## src/rtl/tile_plotter.sv

```systemverilog
// Tile plotter: on start, latches a tile origin and sprite select, raster-scans a
// TILE_W x TILE_H sprite from an external ROM and emits one VGA pixel per clock.
// Optional build macro: PLOT_TRANSPARENCY_EN (pixels equal to TRANSP_KEY are not plotted).
// ROM alignment: rom_data for the address presented in cycle t is captured by this
// block at the ROM_LAT-th rising edge after t, so pixel k is plotted ROM_LAT cycles
// after rom_addr=k.
module tile_plotter #(
  parameter int unsigned TILE_W  = 12,
  parameter int unsigned TILE_H  = 12,
  parameter int unsigned SEL_W   = 2,
  parameter int unsigned ADDR_W  = 8,
  parameter int unsigned COLOR_W = 18,
  parameter int unsigned X_W     = 8,
  parameter int unsigned Y_W     = 7,
  parameter int unsigned ROM_LAT = 1,
  parameter logic [COLOR_W-1:0] TRANSP_KEY = '0
) (
  input  logic               clock,
  input  logic               resetn,
  input  logic               start,
  input  logic [X_W-1:0]     x_in,
  input  logic [Y_W-1:0]     y_in,
  input  logic [SEL_W-1:0]   select,
  output logic [SEL_W-1:0]   rom_sel,
  output logic [ADDR_W-1:0]  rom_addr,
  input  logic [COLOR_W-1:0] rom_data,
  output logic               plot,
  output logic [X_W-1:0]     x_out,
  output logic [Y_W-1:0]     y_out,
  output logic [COLOR_W-1:0] color,
  output logic               busy,
  output logic               done
);

  localparam int unsigned N     = TILE_W * TILE_H;
  localparam int unsigned COL_W = (TILE_W > 1) ? $clog2(TILE_W) : 1;
  localparam int unsigned ROW_W = (TILE_H > 1) ? $clog2(TILE_H) : 1;
  localparam int unsigned DRN_W = 2;

  typedef enum logic [1:0] {S_IDLE, S_SCAN, S_DRAIN, S_DONE} state_t;

  state_t             state_q, state_d;
  logic [X_W-1:0]     x_base_q, x_base_d;
  logic [Y_W-1:0]     y_base_q, y_base_d;
  logic [SEL_W-1:0]   sel_q, sel_d;
  logic [COL_W-1:0]   col_q, col_d;
  logic [ROW_W-1:0]   row_q, row_d;
  logic [ADDR_W-1:0]  addr_q, addr_d;
  logic [DRN_W-1:0]   drain_q, drain_d;
  logic               plot_q, busy_q, done_q;
  logic               plot_d, busy_d, done_d;
  logic [X_W-1:0]     x_out_q;
  logic [Y_W-1:0]     y_out_q;
  logic [COLOR_W-1:0] color_q;

  logic               scan_v, tail_v;
  logic [X_W-1:0]     scan_x, tail_x;
  logic [Y_W-1:0]     scan_y, tail_y;

  // Next-state and scan counter logic
  always_comb begin
    state_d  = state_q;
    x_base_d = x_base_q;
    y_base_d = y_base_q;
    sel_d    = sel_q;
    col_d    = col_q;
    row_d    = row_q;
    addr_d   = addr_q;
    drain_d  = drain_q;
    case (state_q)
      S_IDLE: begin
        if (start) begin
          state_d  = S_SCAN;
          x_base_d = x_in;
          y_base_d = y_in;
          sel_d    = select;
          col_d    = '0;
          row_d    = '0;
          addr_d   = '0;
        end
      end
      S_SCAN: begin
        if (addr_q == ADDR_W'(N - 1)) begin
          state_d = S_DRAIN;
          drain_d = DRN_W'(ROM_LAT - 1);
        end else begin
          addr_d = addr_q + ADDR_W'(1);
          if (col_q == COL_W'(TILE_W - 1)) begin
            col_d = '0;
            row_d = row_q + ROW_W'(1);
          end else begin
            col_d = col_q + COL_W'(1);
          end
        end
      end
      S_DRAIN: begin
        if (drain_q == '0) state_d = S_DONE;
        else               drain_d = drain_q - DRN_W'(1);
      end
      S_DONE:  state_d = S_IDLE;
      default: state_d = S_IDLE;
    endcase
    busy_d = (state_d == S_SCAN) || (state_d == S_DRAIN);
    done_d = (state_d == S_DONE);
  end

  // Pixel coordinate of the address currently presented to the ROM
  always_comb begin
    scan_v = (state_q == S_SCAN);
    scan_x = x_base_q + X_W'(col_q);
    scan_y = y_base_q + Y_W'(row_q);
  end

  // Delay (x, y, valid) so they meet rom_data at the output register
  if (ROM_LAT == 1) begin : g_nopipe
    assign tail_v = scan_v;
    assign tail_x = scan_x;
    assign tail_y = scan_y;
  end else begin : g_pipe
    localparam int unsigned D = ROM_LAT - 1;
    logic [D-1:0]   v_q;
    logic [X_W-1:0] x_q [D];
    logic [Y_W-1:0] y_q [D];

    // Coordinate/valid shift register
    always_ff @(posedge clock or negedge resetn) begin
      if (!resetn) begin
        v_q <= '0;
        for (int i = 0; i < int'(D); i++) begin
          x_q[i] <= '0;
          y_q[i] <= '0;
        end
      end else begin
        v_q[0] <= scan_v;
        x_q[0] <= scan_x;
        y_q[0] <= scan_y;
        for (int i = 1; i < int'(D); i++) begin
          v_q[i] <= v_q[i-1];
          x_q[i] <= x_q[i-1];
          y_q[i] <= y_q[i-1];
        end
      end
    end

    assign tail_v = v_q[D-1];
    assign tail_x = x_q[D-1];
    assign tail_y = y_q[D-1];
  end

`ifdef PLOT_TRANSPARENCY_EN
  assign plot_d = tail_v && (rom_data != TRANSP_KEY);
`else
  logic unused_key;
  assign plot_d     = tail_v;
  assign unused_key = ^TRANSP_KEY;
`endif

  // State, scan counters and registered outputs
  always_ff @(posedge clock or negedge resetn) begin
    if (!resetn) begin
      state_q  <= S_IDLE;
      x_base_q <= '0;
      y_base_q <= '0;
      sel_q    <= '0;
      col_q    <= '0;
      row_q    <= '0;
      addr_q   <= '0;
      drain_q  <= '0;
      plot_q   <= 1'b0;
      busy_q   <= 1'b0;
      done_q   <= 1'b0;
      x_out_q  <= '0;
      y_out_q  <= '0;
      color_q  <= '0;
    end else begin
      state_q  <= state_d;
      x_base_q <= x_base_d;
      y_base_q <= y_base_d;
      sel_q    <= sel_d;
      col_q    <= col_d;
      row_q    <= row_d;
      addr_q   <= addr_d;
      drain_q  <= drain_d;
      plot_q   <= plot_d;
      busy_q   <= busy_d;
      done_q   <= done_d;
      if (plot_d) begin
        x_out_q <= tail_x;
        y_out_q <= tail_y;
        color_q <= rom_data;
      end
    end
  end

  assign rom_sel  = sel_q;
  assign rom_addr = addr_q;
  assign plot     = plot_q;
  assign x_out    = x_out_q;
  assign y_out    = y_out_q;
  assign color    = color_q;
  assign busy     = busy_q;
  assign done     = done_q;

endmodule

```

## config.mk

```make
export PLATFORM = asap7
export DESIGN_NAME = tile_plotter
export DESIGN_NICKNAME = d
export VERILOG_FILES = /design/src/rtl/tile_plotter.sv
export SDC_FILE = /design/constraint.sdc
export NUM_CORES = 1
export LEC_CHECK = 0
export BUFFER_PORTS_ARGS = -buffer_cell BUFx2_ASAP7_75t_R
export CORE_MARGIN = 1.2
export CORE_UTILIZATION = 60
export CORNER = WC
export DETAILED_ROUTE_END_ITERATION = 6
export GPL_ROUTABILITY_DRIVEN = 0
export GPL_TIMING_DRIVEN = 0
export PLACE_DENSITY = 0.93
export RECOVER_POWER = 50
export SLEW_MARGIN = 20
export SYNTH_ARGS = -nofsm -noshare
export SYNTH_HDL_FRONTEND = slang
export SYNTH_SLANG_ARGS = --single-unit
```

## constraint.sdc

```tcl
# times in ps, capacitances in fF
create_clock -name clock -period 780 [get_ports clock]
set_input_delay 234 -clock clock [delete_from_list [all_inputs] [get_ports clock]]
set_output_delay 234 -clock clock [all_outputs]
set_load 2 [all_outputs]
```

## asap7_excerpts/config.mk

```make
# From asap7/config.mk (excerpt)
# A value set with ?= is a default, which the design's own settings replace.
export DONT_USE_CELLS          = *x1p*_ASAP7* *xp*_ASAP7*
export DONT_USE_CELLS          += SDF* ICG*
export MIN_ROUTING_LAYER       ?= M2
export MIN_CLK_ROUTING_LAYER   ?= M4
export MAX_ROUTING_LAYER       ?= M7
```

## asap7_excerpts/tech.lef

```lef
# From asap7/lef/asap7_tech_1x_201209.lef (excerpt)
LAYER M2
  TYPE ROUTING ;
  DIRECTION HORIZONTAL ;
  WIDTH 0.018 ;
  PITCH 0.045 0.036 ;
END M2
LAYER M3
  TYPE ROUTING ;
  DIRECTION VERTICAL ;
  PITCH 0.036 ;
  WIDTH 0.018 ;
END M3
LAYER M4
  TYPE ROUTING ;
  DIRECTION HORIZONTAL ;
  PITCH 0.048 ;
  WIDTH 0.024 ;
END M4
LAYER M5
  TYPE ROUTING ;
  DIRECTION VERTICAL ;
  PITCH 0.048 ;
  WIDTH 0.024 ;
END M5
LAYER M6
  TYPE ROUTING ;
  DIRECTION HORIZONTAL ;
  PITCH 0.064 ;
  WIDTH 0.032 ;
END M6
LAYER M7
  TYPE ROUTING ;
  DIRECTION VERTICAL ;
  PITCH 0.064 ;
  WIDTH 0.032 ;
  TYPE ROUTING ;
  DIRECTION VERTICAL ;
END M7
# From asap7/lef/asap7sc7p5t_28_R_1x_220121a.lef (excerpt)
SITE asap7sc7p5t
  CLASS CORE ;
  SIZE 0.054 BY 0.270 ;
END asap7sc7p5t
```

## asap7_excerpts/setRC.tcl

```tcl
# From asap7/setRC.tcl (excerpt)
# Resistance in kohm and capacitance in fF, per um of wire. Final timing uses extracted values instead.
set_layer_rc -layer M2 -resistance 4.62311E-02 -capacitance 1.84542E-01
set_layer_rc -layer M3 -resistance 3.63251E-02 -capacitance 1.53955E-01
set_layer_rc -layer M4 -resistance 2.03083E-02 -capacitance 1.89434E-01
set_layer_rc -layer M5 -resistance 1.93005E-02 -capacitance 1.71593E-01
set_layer_rc -layer M6 -resistance 1.18619E-02 -capacitance 1.76146E-01
set_layer_rc -layer M7 -resistance 1.25311E-02 -capacitance 1.47030E-01
set_wire_rc -signal -resistance 3.23151E-02 -capacitance 1.73323E-01
set_wire_rc -clock -resistance 5.13971E-02 -capacitance 1.44549E-01
```

## asap7_excerpts/cells.lib

```liberty
/* Excerpt of the cell library that the flow read, with its values unchanged. Cells: for some kinds
   of gate, the type with the most total area after synthesis (run 1). Some cells of the worst setup
   path after synthesis (run 1) are included. Some of that path's arcs have their delay table, with
   only the index points near the path's slews and loads. Of an arc's conditions, only those that
   set its delay on the path are kept. All files have the units and conditions of the first.
   Everything else is left out. */
/* asap7/lib/NLDM/asap7sc7p5t_AO_RVT_SS_nldm_211120.lib.gz */
library (asap7sc7p5t_AO_RVT_SS_nldm_211120) {
  delay_model : table_lookup;
  capacitive_load_unit (1,ff);
  leakage_power_unit : "1pW";
  time_unit : "1ps";
  voltage_unit : "1V";
  nom_temperature : 100;
  nom_voltage : 0.63;
  operating_conditions (PVT_0P63V_100C) {
    process : 1;
    temperature : 100;
    voltage : 0.63;
  }
  lu_table_template (delay_template_7x7_x1) {
    variable_1 : input_net_transition;
    variable_2 : total_output_net_capacitance;
  }
  cell (AO21x1_ASAP7_75t_R) {
    area : 0.08748;
    leakage_power () {
      value : 1595.57;
    }
    pin (Y) {
      direction : output;
      function : "(A1 * A2) + (B)";
      timing () {
        related_pin : "A2";
        timing_sense : positive_unate;
        timing_type : combinational;
        cell_rise (delay_template_7x7_x1) {
          index_1 ("5, 10, 20, 40");
          index_2 ("0.72, 1.44, 2.88");
          values ( \
            "24.4655, 29.6977, 39.3113", \
            "25.9485, 31.1672, 40.7861", \
            "29.2245, 34.4322, 44.0687", \
            "34.8006, 40.0565, 49.6817" \
          );
        }
      }
    }
    pin (A1) {
      direction : input;
      capacitance : 0.514506;
    }
    pin (A2) {
      direction : input;
      capacitance : 0.528252;
    }
    pin (B) {
      direction : input;
      capacitance : 0.529141;
    }
  }
}
/* asap7/lib/NLDM/asap7sc7p5t_INVBUF_RVT_SS_nldm_220122.lib.gz */
library (asap7sc7p5t_INVBUF_RVT_SS_nldm_211120) {
  lu_table_template (delay_template_7x7_x1) {
    variable_1 : input_net_transition;
    variable_2 : total_output_net_capacitance;
  }
  cell (BUFx2_ASAP7_75t_R) {
    area : 0.0729;
    pin (Y) {
      direction : output;
      function : "A";
      timing () {
        related_pin : "A";
        timing_sense : positive_unate;
        timing_type : combinational;
        cell_fall (delay_template_7x7_x1) {
          index_1 ("20, 40");
          index_2 ("2.88, 5.76, 11.52");
          values ( \
            "37.607, 45.5072, 60.0092", \
            "44.6455, 52.5143, 66.8659" \
          );
        }
      }
    }
    pin (A) {
      direction : input;
      capacitance : 0.5065;
    }
  }
  cell (INVx1_ASAP7_75t_R) {
    area : 0.04374;
    leakage_power () {
      value : 707.158;
    }
    pin (Y) {
      direction : output;
      function : "!A";
    }
    pin (A) {
      direction : input;
      capacitance : 0.578766;
    }
  }
}
/* asap7/lib/NLDM/asap7sc7p5t_SEQ_RVT_SS_nldm_220123.lib */
library (asap7sc7p5t_SEQ_RVT_SS_nldm_220123) {
  lu_table_template (delay_template_7x7) {
    variable_1 : input_net_transition;
    variable_2 : total_output_net_capacitance;
  }
  cell (DFFASRHQNx1_ASAP7_75t_R) {
    area : 0.37908;
    leakage_power () {
      value : 4004.39;
    }
    pin (QN) {
      direction : output;
      function : "IQN";
      timing () {
        related_pin : "CLK";
        timing_sense : non_unate;
        timing_type : rising_edge;
        cell_fall (delay_template_7x7) {
          index_1 ("5, 10");
          index_2 ("0.72, 1.44");
          values ( \
            "80.3453, 89.6984", \
            "82.1774, 91.5516" \
          );
        }
      }
    }
    pin (CLK) {
      direction : input;
      capacitance : 0.433982;
    }
    pin (D) {
      direction : input;
      capacitance : 0.527811;
    }
    pin (RESETN) {
      direction : input;
      capacitance : 0.704025;
    }
    pin (SETN) {
      direction : input;
      capacitance : 1.02641;
    }
    ff (IQN,IQNN) {
      clear : "!SETN";
      clocked_on : "CLK";
      next_state : "!D";
      preset : "!RESETN";
    }
  }
}
/* asap7/lib/NLDM/asap7sc7p5t_SIMPLE_RVT_SS_nldm_211120.lib.gz */
library (asap7sc7p5t_SIMPLE_RVT_SS_nldm_211120) {
  lu_table_template (delay_template_7x7_x1) {
    variable_1 : input_net_transition;
    variable_2 : total_output_net_capacitance;
  }
  cell (FAx1_ASAP7_75t_R) {
    area : 0.20412;
    pin (CON) {
      direction : output;
      function : "(!A * !B) + (!A * !CI) + (!B * !CI)";
      timing () {
        related_pin : "CI";
        timing_sense : negative_unate;
        timing_type : combinational;
        when : "(A * !B)";
        cell_fall (delay_template_7x7_x1) {
          index_1 ("40, 80");
          index_2 ("0.72, 1.44, 2.88");
          values ( \
            "31.6799, 38.2585, 50.8605", \
            "41.8858, 50.4605, 65.0699" \
          );
        }
      }
    }
    pin (SN) {
      direction : output;
      function : "(A * B * !CI) + (A * !B * CI) + (!A * B * CI) + (!A * !B * !CI)";
    }
    pin (A) {
      direction : input;
      capacitance : 1.68142;
    }
    pin (B) {
      direction : input;
      capacitance : 1.83977;
    }
    pin (CI) {
      direction : input;
      capacitance : 1.3961;
    }
  }
  cell (OR4x1_ASAP7_75t_R) {
    area : 0.10206;
    pin (Y) {
      direction : output;
      function : "(A) + (B) + (C) + (D)";
      timing () {
        related_pin : "D";
        timing_sense : positive_unate;
        timing_type : combinational;
        cell_fall (delay_template_7x7_x1) {
          index_1 ("20, 40, 80");
          index_2 ("0.72, 1.44");
          values ( \
            "59.705, 66.0229", \
            "62.8918, 69.2171", \
            "68.3739, 74.7798" \
          );
        }
      }
    }
    pin (A) {
      direction : input;
      capacitance : 0.553988;
    }
    pin (B) {
      direction : input;
      capacitance : 0.50988;
    }
    pin (C) {
      direction : input;
      capacitance : 0.505853;
    }
    pin (D) {
      direction : input;
      capacitance : 0.524946;
    }
  }
  cell (XOR2x2_ASAP7_75t_R) {
    area : 0.16038;
    pin (Y) {
      direction : output;
      function : "(A * !B) + (!A * B)";
      timing () {
        related_pin : "B";
        timing_sense : negative_unate;
        timing_type : combinational;
        when : "A";
        cell_rise (delay_template_7x7_x1) {
          index_1 ("20, 40");
          index_2 ("1.44, 2.88");
          values ( \
            "53.2917, 59.2748", \
            "59.9333, 65.8999" \
          );
        }
      }
    }
    pin (A) {
      direction : input;
      capacitance : 0.847255;
    }
    pin (B) {
      direction : input;
      capacitance : 0.901156;
    }
  }
}
```

# [Use of the excerpt's cells after synthesis (run 1)]
[synth_cells_by_type] lib_cell="DFFASRHQNx1" n=73 total_area_um2=27.673
[synth_cells_by_type] lib_cell="AO21x1" n=52 total_area_um2=4.549
[synth_cells_by_type] lib_cell="INVx1" n=60 total_area_um2=2.624
[synth_cells_by_type] lib_cell="BUFx2" n=16 total_area_um2=1.166
[synth_cells_by_type] lib_cell="XOR2x2" n=5 total_area_um2=0.802
[synth_cells_by_type] lib_cell="FAx1" n=2 total_area_um2=0.408
[synth_cells_by_type] lib_cell="OR4x1" n=3 total_area_um2=0.306
[synth_cells_by_type] lib_cell="types not in the excerpt (28)" n=149 total_area_um2=15.513
[synth_cells_by_type] lib_cell="total" n=360 total_area_um2=53.042

# [Worst setup path after synthesis (run 1), arc by arc]
# Ideal clock, no wire load.
[synth_launch] path_kind="reg-to-reg" launch_clock_arrival_ps=0.0
[synth_path_arcs] lib_cell="DFFASRHQNx1" arc="CLK -> QN" edges="rise -> fall" input_transition_ps=0.0 load_cap_fF=0.51 arc_delay_ps=75.7
[synth_path_arcs] lib_cell="BUFx2" arc="A -> Y" edges="fall -> fall" input_transition_ps=32.1 load_cap_fF=6.85 arc_delay_ps=52.5
[synth_path_arcs] lib_cell="NOR2x1" arc="A -> Y" edges="fall -> rise" input_transition_ps=40.9 load_cap_fF=2.78 arc_delay_ps=37.2
[synth_path_arcs] lib_cell="FAx1" arc="CI -> CON" edges="rise -> fall" input_transition_ps=54.3 load_cap_fF=1.65 arc_delay_ps=44.6
[synth_path_arcs] lib_cell="MAJx2" arc="C -> Y" edges="fall -> fall" input_transition_ps=56.6 load_cap_fF=0.88 arc_delay_ps=52.4
[synth_path_arcs] lib_cell="MAJx2" arc="C -> Y" edges="fall -> fall" input_transition_ps=17.5 load_cap_fF=2.80 arc_delay_ps=50.0
[synth_path_arcs] lib_cell="OR4x1" arc="D -> Y" edges="fall -> fall" input_transition_ps=27.5 load_cap_fF=0.89 arc_delay_ps=62.4
[synth_path_arcs] lib_cell="XOR2x2" arc="B -> Y" edges="fall -> rise" input_transition_ps=25.3 load_cap_fF=0.53 arc_delay_ps=51.3
[synth_path_arcs] lib_cell="AO21x1" arc="A2 -> Y" edges="rise -> rise" input_transition_ps=14.0 load_cap_fF=0.53 arc_delay_ps=25.9
[synth_capture] t_arrival_ps=451.9 required_time_ps=745.3 path_slack_ps=293.3

==> summary.md, run 1 <==
| Metric | Value |
|---|---|
| Drt pass-1 iters | 4 |
| Nets | 568 |
| Num rows | 34 |
| IO Count | 84 |
| Clock insertion delay at the later pin of the skew report | 97 ps |
| Clock Skews | 10.3 ps |
| Sequential area share after synthesis | 52.2% |
| Setup repair bufs after CTS | 0 |
| H-tree levels | 3 |
| TritonCTS Sinks | 73 |
| R2r endpoint | x_out[7]$_DFFE_PN0P_ |
| Clock root buffer | BUFx2 |
| Setup TNS | 0 ps |
| Fmax | 1850 MHz |
| Global-route wire length before repair | 1740 µm |
| Final setup viols | 0 |
| GRT Util Overall | 9.68% |
| Cells after DPL | 585 |
| DR WL/cell | 1.76 µm |
| Largest fanout on the critical path | 5 |
| Worst Path Arrival | 307 ps |
| Hold_buf cts | 0 |
| Unique masters post-synth | 35 |
| GRT overflow | 0 |
| Crit path launch | rom_addr[0]$_DFFE_PN0P_ |
| Port Buffer Count | 83 |
| Vias in the first global route | 3,748 |
| Via count | 3,872 |
| CTS buffer count | 9 |
| Wirelength, routed | 1050 µm |
| Fraction of final layout cells with drive strength greater than 1 | 35.2% |
| Fill cells | 406 |
| Dpl hpwl | 818 µm |
| # resized after CTS | 0 |
| Main synth FF type | DFFASRHQNx1 |
| Rel. slew slack | 31.9% |
| Die Wd | 11.8 µm |
| Crit path time final | 541 ps |
| R2r setup slk | 260 ps |
| Number of synthesized register bits | 73 |
| Antenna Diode Count | 0 |
| VDD IR max | 1.54 mV |
| RSZ-0062 raised after global routing | no |
| Die area | 139 µm² |
| Largest net degree at the start of global routing | 34 |
| Syn Std Cell Area | 53.0 µm² |
| Commonest non-fill, non-tap cell in the layout | BUFx2 |
| Outcome | finished clean |
| Asr flop ratio synth | 100% |
| DRC | 0 |
| DRT iter0 DRCs | 77 |
| Reg2Reg Depth | 8 |
| Worst path required time | 546 ps |
| Area growth syn-to-layout | 23.7% |
| CP endpoint | rom_addr[0] |
| Die Y | 11.8 µm |
| Max clock buf depth | 2 |
| Final period util | 69.3% |
| Worst-Margin Slew | 218 ps |
| Core area | 85.8 µm² |
| TritonCTS clock tree | built |
| P_leak | 622 nW |
| Avg Inst Size Synth | 0.147 µm² |
| Max Slew Vio Count | 0 |
| Worst Slack Setup Final | 239 ps |
| CP Class | register to output pin |
| Final core utilization | 76.5% |
| Most frequent cells in the layout | 114 x BUFx2, 73 x DFFASRHQNx1, 73 x TIEHIx1 |
| Max-cap violations | 0 |
| Routed vias/inst | 6.45 |
| Nature of the critical path endpoint | output pin |
| Final Non-Filler Cells | 600 |
| Worst-path clk slew | 53 ps |
| Post-place setup slack | 256 ps |
| Initial Utilization | 61.8% |
| Hold crit path type | register to register |
| Worst r2r src | col_q[0]$_DFFE_PN0P_ |
| Critical Path Start Type | register |
| Final hold vios | 0 |
| Antenna Violating Nets Remaining | 0 |
| Syn. warnings | 1 |
| Syn Inst Count | 360 |
| Pwr dens | 5000 nW/µm² |
==> metal layers <==
layer,routed length [µm],share of wire [%],global-route usage [%]
M6,0,0,0
M3,536,51,20.9
M5,60,5.7,4.03
M4,137,13,2.31
M7,0,0,0
M2,319,30,20.1
==> final cells by class <==
cell class | instances | area [µm²] | area share [%]
inverters | 62 | 2.74 | 4.18
multi-input cells | 202 | 20.7 | 31.6
well taps | 68 | 1.98 | 3.02
clock inverters | 2 | 0.146 | 0.222
tie cells | 73 | 3.19 | 4.87
clock buffers | 13 | 1.18 | 1.80
flip-flops and latches | 73 | 27.7 | 42.2
repair buffers | 85 | 6.20 | 9.44
plain buffers | 22 | 1.78 | 2.71
==> cell usage after synthesis, types with 2 or more instances <==
master	instances	area [µm²]
AND2x2	17	1.49
AND3x1	24	2.10
AO21x1	52	4.55
AO32x1	3	0.350
AOI21x1	6	0.700
BUFx2	16	1.17
BUFx3	2	0.175
BUFx4f	2	0.233
BUFx6f	2	0.292
DFFASRHQNx1	73	27.7
FAx1	2	0.408
INVx1	60	2.62
INVx2	2	0.117
MAJx2	8	1.05
NAND2x1	10	0.875
NOR2x1	17	1.49
OA211x2	2	0.233
OA21x2	12	1.22
OAI21x1	7	0.816
OR2x2	4	0.350
OR3x1	9	0.787
OR4x1	3	0.306
OR5x1	2	0.233
XNOR2x2	10	1.60
XOR2x2	5	0.802
==> critical path, stage by stage (launching register included) <==
cell and delay, ps:
DFFASRHQNx1 123, INVx1 44, BUFx2 43
==> power by group <==
group / leakage [nW] / switching [mW] / internal, mW
clock network: 20.0 / 0.0279 / 0.0194
logic: 431 / 0.0679 / 0.0789
registers: 171 / 0.0205 / 0.113
total: 622 / 0.116 / 0.211
==> worst min path at each step <==
stage | startpoint | end | slack (ps) | cells past startpoint
2_1_floorplan | drain_q[0]$_DFFE_PN0P_ | drain_q[0]$_DFFE_PN0P_ | 79 | 1
3_3_place_gp | drain_q[0]$_DFFE_PN0P_ | drain_q[0]$_DFFE_PN0P_ | 82 | 1
3_5_place_dp | drain_q[0]$_DFFE_PN0P_ | drain_q[0]$_DFFE_PN0P_ | 84 | 1
4_1_cts | y_out[0]$_DFFE_PN0P_ | y_out[0]$_DFFE_PN0P_ | 84 | 1
5_1_grt | y_out[0]$_DFFE_PN0P_ | y_out[0]$_DFFE_PN0P_ | 85 | 1
6_report | y_out[0]$_DFFE_PN0P_ | y_out[0]$_DFFE_PN0P_ | 84 | 1
==> sequential cells by signal (all words and copies together) (netlist names) <==
name      flops
y_out         7
drain_q       2
color        18
plot          1
y_base_q      7
x_out         8
done          1
busy          1
rom_sel       2
x_base_q      8
row_q         4
rom_addr      8
state_q       2
col_q         4
==> cells by family after synthesis <==
group / count (synthesis) / synth area share, %
and+or+nand+nor: 91 / 15.6
AOI/OAI and AO/OA: 85 / 15.8
buffers and inverters: 84 / 8.69
DFF: 73 / 52.2
xor gates and xnor gates: 16 / 4.87
adders and majority gates: 10 / 2.75
other: 1 / 0.0825
==> per-stage QoR <==
stage,cell area [µm²],hold WS [ps],power [mW]
after floorplan,56.2,79.1,0.249
after global placement,64.2,82.2,0.279
after detailed placement,64.9,83.8,0.283
after CTS,66.2,84.0,0.329
after global routing,65.6,85.3,0.340
final,65.6,84.2,0.328
Note: power is estimated with default switching activity, not from simulation.
==> inputs of run 2 (changes only) <==
--- a/config.mk
+++ b/config.mk
@@ -7,12 +7,12 @@
 export LEC_CHECK = 0
 export BUFFER_PORTS_ARGS = -buffer_cell BUFx2_ASAP7_75t_R
 export CORE_MARGIN = 1.2
-export CORE_UTILIZATION = 60
+export CORE_UTILIZATION = 50
 export CORNER = WC
 export DETAILED_ROUTE_END_ITERATION = 6
 export GPL_ROUTABILITY_DRIVEN = 0
 export GPL_TIMING_DRIVEN = 0
-export PLACE_DENSITY = 0.93
+export PLACE_DENSITY = 0.84
 export RECOVER_POWER = 50
 export SLEW_MARGIN = 20
 export SYNTH_ARGS = -nofsm -noshare
==> constraint.sdc (replaced) <==
# times in ps, capacitances in fF
create_clock -name clock -period 480 [get_ports clock]
set_input_delay 144 -clock clock [delete_from_list [all_inputs] [get_ports clock]]
set_output_delay 144 -clock clock [all_outputs]
set_load 2 [all_outputs]
==> summary.md, run 2 (synthesis gave the netlist of run 1 again) <==
| Metric | Value |
|---|---|
| Final Non-Filler Cells | 624 |
| Drt pass-1 iters | 4 |
| Final period util | 98.9% |
| TritonCTS Sinks | 73 |
| Antenna Diode Count | 0 |
| Clock power share | 17.2% |
| CP Class | register to register |
| Largest fanout on the critical path | 8 |
| Max Slew Vio Count | 0 |
| Critical Path Start Type | register |
| Global-route wire length before repair | 1740 µm |
| GRT Util Overall | 8.23% |
| Rel. slew slack | 31.2% |
| Clock Skews | 9.86 ps |
| CTS buffer count | 9 |
| Fmax | 2110 MHz |
| Initial Utilization | 52.0% |
| Final hold vios | 0 |
| Most frequent cells in the layout | 126 x BUFx2, 73 x DFFASRHQNx1, 73 x TIEHIx1 |
| Hold_buf cts | 0 |
| Cell Chain, Critical Path | OR4x1 > BUFx6f > OR5x1 > BUFx6f > AND2x4 > AOI21x1 > AO32x1 > BUFx3 |
| Fraction of final layout cells with drive strength greater than 1 | 38.2% |
| DR WL/cell | 1.72 µm |
| Wirelength, routed | 1080 µm |
| Register area | 27.7 µm² |
| Largest register FFs | 18 |
| Max-cap violations | 0 |
| Sw Ratio | 34.5% |
| CP max stage delay | 103 ps |
| Outcome | finished clean |
| WL M2 | 374 µm |
| Via count | 3,882 |
| Setup TNS | 0 ps |
| M4 wire len | 115 µm |
| Clock root buffer | BUFx2 |
| GRT overflow | 0 |
| H-tree levels | 3 |
| Pwr dens | 8400 nW/µm² |
| P_leak | 661 nW |
| Commonest non-fill, non-tap cell in the layout | BUFx2 |
| Slowest cell on crit path | DFFASRHQNx1 |
| VDD IR max | 3.73 mV |
| Area growth syn-to-layout | 27.8% |
| Vias in the first global route | 3,634 |
| Sequential power share | 37.4% |
| Final setup viols | 0 |
| Max clock buf depth | 2 |
| Dpl hpwl | 806 µm |
| Worst Slack Setup Final | 5.52 ps |
| DRC | 0 |
| Multi-input logic area | 20.8 µm² |
| Fill cells | 526 |
| Worst path required time | 554 ps |
| Core area | 102 µm² |
| TritonCTS clock tree | built |
| Hold crit path type | input port to async pin |
| Port Buffer Count | 83 |
| WL M3 | 531 µm |
| Worst hold slack | 34.1 ps |
| IO Count | 84 |
| Routed vias/inst | 6.22 |
| Nets | 585 |
| Largest net degree at the start of global routing | 34 |
| Worst-Margin Slew | 220 ps |
| Die Y | 12.7 µm |
| Post-place setup slack | -12.5 ps |
| Num rows | 37 |
| Die Wd | 12.7 µm |
| Tot Pwr | 0.569 mW |
| RSZ-0062 raised after global routing | yes |
| Die area | 161 µm² |
| Comb power frac | 45.4% |
| Cells after DPL | 591 |
| Worst-path clk slew | 56 ps |
| Nature of the critical path endpoint | register |
| Clock insertion delay at the later pin of the skew report | 100 ps |
| DRT iter0 DRCs | 73 |
| Antenna Violating Nets Remaining | 0 |
| Crit path time final | 474 ps |
| Worst Path Arrival | 548 ps |
| CP dominant cell by count | BUFx6f |
| P_sw | 0.197 mW |
| Internal power | 0.372 mW |
## run 2: cell types whose count changed in the layout (fill, tap and decap cells not counted), sizes merged
cell,change
BUF,+18
## run 2: per-layer routing
layer  track usage (%)  vias up  share of wire (%)
M2                18.5     2123                 35
M7                   0        -                  0
M5                3.73        2                4.9
M4                2.55       47                 11
M6                   0        0                  0
M1                   -     1448                  -
M3                15.8      262                 49
## run 2: what timing repair did
item / CTS / global route
gates resized for setup: 3 / 2
pin swaps: 3 / 8
setup endpoints to repair: 9 / 9
gates cloned: 0 / 1
setup buffers: 8 / 8
## run 2: cell type report
| class | instances | area share (%) |
|---|---|---|
| tie | 73 | 4.71 |
| sequential | 73 | 40.8 |
| clock buffer | 14 | 2.43 |
| multi-input combinational | 202 | 30.7 |
| clock inverter | 2 | 0.237 |
| buffer | 22 | 2.86 |
| inverter | 62 | 4.13 |
| tap | 74 | 3.18 |
| timing repair buffer | 102 | 11.0 |
## run 2: power groups by stage
stage | clock [mW] | sequential, mW | combinational (mW)
2_1_floorplan | 0 | 0.216 | 0.189
3_3_place_gp | 0 | 0.220 | 0.235
3_5_place_dp | 0 | 0.221 | 0.240
4_1_cts | 0.0979 | 0.213 | 0.256
5_1_grt | 0.103 | 0.215 | 0.272
6_report | 0.0979 | 0.213 | 0.259
## run 2: metrics by stage
step           area (µm²)  util, %
6_report             67.8     66.5
5_1_grt              67.8     66.5
4_1_cts              67.6     66.3
3_5_place_dp         65.1     63.9
3_3_place_gp         64.5     63.2
2_1_floorplan        56.3        -
## run 2: worst max-delay path, delay by kind of cell, from the launching register on
family / cells / cell delay, ps
compound gates: 2 / 74
buf+inv: 3 / 98
flops: 1 / 103
simple gates: 3 / 172
## run 2: path summary, 6_finish.rpt
path / from / endpoint / slack, ps / cells past startpoint
setup / recovery: rom_addr[3]$_DFFE_PN0P_ / col_q[3]$_DFFE_PN0P_ / 6 / 8
hold reg to reg: drain_q[0]$_DFFE_PN0P_ / drain_q[0]$_DFFE_PN0P_ / 80 / 1
max in group asynchronous: resetn / rom_addr[2]$_DFFE_PN0P_ / 277 / 2
min in group clock: x_in[7] / x_base_q[7]$_DFFE_PN0P_ / 65 / 2
setup reg to reg: rom_addr[3]$_DFFE_PN0P_ / col_q[3]$_DFFE_PN0P_ / 6 / 8
hold / removal: resetn / color[13]$_DFFE_PN0P_ / 34 / 1
==> inputs of run 3 (changes only) <==
--- a/config.mk
+++ b/config.mk
@@ -6,6 +6,7 @@
 export NUM_CORES = 1
 export LEC_CHECK = 0
 export BUFFER_PORTS_ARGS = -buffer_cell BUFx2_ASAP7_75t_R
+export CAP_MARGIN = 20
 export CORE_MARGIN = 1.2
 export CORE_UTILIZATION = 50
 export CORNER = WC
==> constraint.sdc (replaced) <==
# times in ps, capacitances in fF
create_clock -name clock -period 390 [get_ports clock]
set_input_delay 117 -clock clock [delete_from_list [all_inputs] [get_ports clock]]
set_output_delay 117 -clock clock [all_outputs]
set_load 2 [all_outputs]
==> summary.md, run 3 (synthesis gave the netlist of run 1 again) <==
| Metric | Value |
|---|---|
| Outcome | complete, but fails checks |
| Failing checks | setup timing |
| GRT M2 Usage | 19.4% |
| Worst-Margin Slew | 214 ps |
| Antenna Violating Nets Remaining | 0 |
| Fraction of final layout cells with drive strength greater than 1 | 42.4% |
| Final core utilization | 69.0% |
| Vias in the first global route | 3,777 |
| Final Non-Filler Cells | 649 |
| Initial Utilization | 52.0% |
| Routed vias/inst | 6.22 |
| M3 usage | 17.0% |
| Max Slew Vio Count | 0 |
| Commonest non-fill, non-tap cell in the layout | BUFx2 |
| H-tree levels | 3 |
| Cell Chain, Critical Path | BUFx6f > NOR2x2 > FAx1 > MAJx2 > MAJx2 > OR4x1 > XOR2x2 > AO21x1 |
| Hold crit path type | input port to async pin |
| Hold_buf cts | 0 |
| GRT overflow | 0 |
| Global route hottest layer | M2 |
| TritonCTS Sinks | 73 |
| Worst Slack Setup Final | -74.9 ps |
| Clock Skews | 9.09 ps |
| Clock root buffer | BUFx2 |
| Dpl hpwl | 824 µm |
| Buf/Inv on CP | 1 |
| Area growth syn-to-layout | 32.7% |
| Drt pass-1 iters | 4 |
| CP max stage delay | 104 ps |
| Via count | 4,038 |
| CP dominant cell by count | MAJx2 |
| RSZ-0062 raised after global routing | yes |
| Worst-path clk slew | 54 ps |
| Fmax | 2150 MHz |
| Crit path launch | col_q[0]$_DFFE_PN0P_ |
| Clock insertion delay at the later pin of the skew report | 96 ps |
| Largest net degree at the start of global routing | 33 |
| Worst Path Arrival | 533 ps |
| DR WL/cell | 1.77 µm |
| Largest fanout on the critical path | 4 |
| Worst path required time | 458 ps |
| Max-cap violations | 0 |
| P_leak | 730 nW |
| Largest register FFs | 18 |
| Fill cells | 500 |
| DRT iter0 DRCs | 86 |
| Pwr dens | 10,100 nW/µm² |
| CP Class | register to register |
| Critical Path Start Type | register |
| TritonCTS clock tree | built |
| Num rows | 37 |
| Die Y | 12.7 µm |
| Cells after DPL | 591 |
| CTS buffer count | 9 |
| Largest delay share family, worst path | adder cells |
| Crit path time final | 465 ps |
| Final period util | 119% |
| M4 GRT Util | 2.41% |
| Die Wd | 12.7 µm |
| IO Count | 84 |
| Final setup viols | 35 |
| Core area | 102 µm² |
| Die area | 161 µm² |
| Most frequent cells in the layout | 131 x BUFx2, 73 x DFFASRHQNx1, 73 x TIEHIx1 |
| DRC | 0 |
| Wirelength, routed | 1150 µm |
| Max clock buf depth | 2 |
| Final hold vios | 0 |
| Global-route wire length before repair | 1810 µm |
| GRT Util Overall | 8.51% |
| Worst r2r src | col_q[0]$_DFFE_PN0P_ |
| Nature of the critical path endpoint | register |
| Slowest cell on crit path | DFFASRHQNx1 |
| Rel. slew slack | 33.2% |
| VDD IR max | 3.37 mV |
| Port Buffer Count | 83 |
| Nets | 611 |
| Antenna Diode Count | 0 |
run 3: cell types whose count changed in the layout (fill, tap and decap cells not counted), sizes merged:
cell,previous run,this run
BUF,138,163
run 3: what timing repair did:
action / in CTS / in global routing
gates cloned: 0 / 0
setup buffers: 34 / 17
endpoints found under the setup margin: 51 / 55
resized for setup: 34 / 22
pin swaps: 19 / 17
endpoints found under the hold margin: 0 / 0
run 3: metrics by stage:
| step | power [mW] | TNS (ps) | area, µm² | worst slack (ps) | hold WS [ps] |
|---|---|---|---|---|---|
| 3_5_place_dp | 0.569 | -1649 | 65.2 | -93.7 | 83.2 |
| 2_1_floorplan | 0.500 | -890 | 56.4 | -72.5 | 79.1 |
| 5_1_grt | 0.736 | -1394 | 70.4 | -85.5 | 25.3 |
| 6_report | 0.713 | -1108 | 70.4 | -74.9 | 29.3 |
| 4_1_cts | 0.697 | -1394 | 69.7 | -73.7 | 22.3 |
| 3_3_place_gp | 0.560 | -1559 | 64.6 | -86.6 | 82.2 |
run 3: path summary, 6_finish.rpt:
check                                               end  slack [ps]  cells past startpoint
worst max-delay path               x_out[7]$_DFFE_PN0P_         -75                      8
worst min-delay path            x_base_q[1]$_DFFE_PN0P_          29                      1
worst max register to register     x_out[7]$_DFFE_PN0P_         -75                      8
worst min register to register   drain_q[0]$_DFFE_PN0P_          82                      1
max in group asynchronous          color[4]$_DFFE_PN0P_         173                      2
min in group clock              y_base_q[3]$_DFFE_PN0P_          41                      2
run 3: power breakdown:
part	switching, mW	internal (mW)
registers	0.0336	0.226
clock network	0.0559	0.0342
logic	0.162	0.201
run 3: routing by layer:
layer	routed length [µm]	vias to the layer above
M4	145	45
M6	0	0
M1	-	1499
M5	41	0
M7	0	-
M2	409	2145
M3	555	349
run 3: cell type report:
type,count,area [µm²],share of cell area (%)
sequential,73,27.7,39.3
clock inverter,2,0.160,0.228
clock buffer,13,1.08,1.53
timing repair buffer,133,10.8,15.4
tie,73,3.19,4.54
multi-input combinational,202,20.9,29.7
inverter,62,2.90,4.12
buffer,17,1.52,2.15
tap,74,2.16,3.07
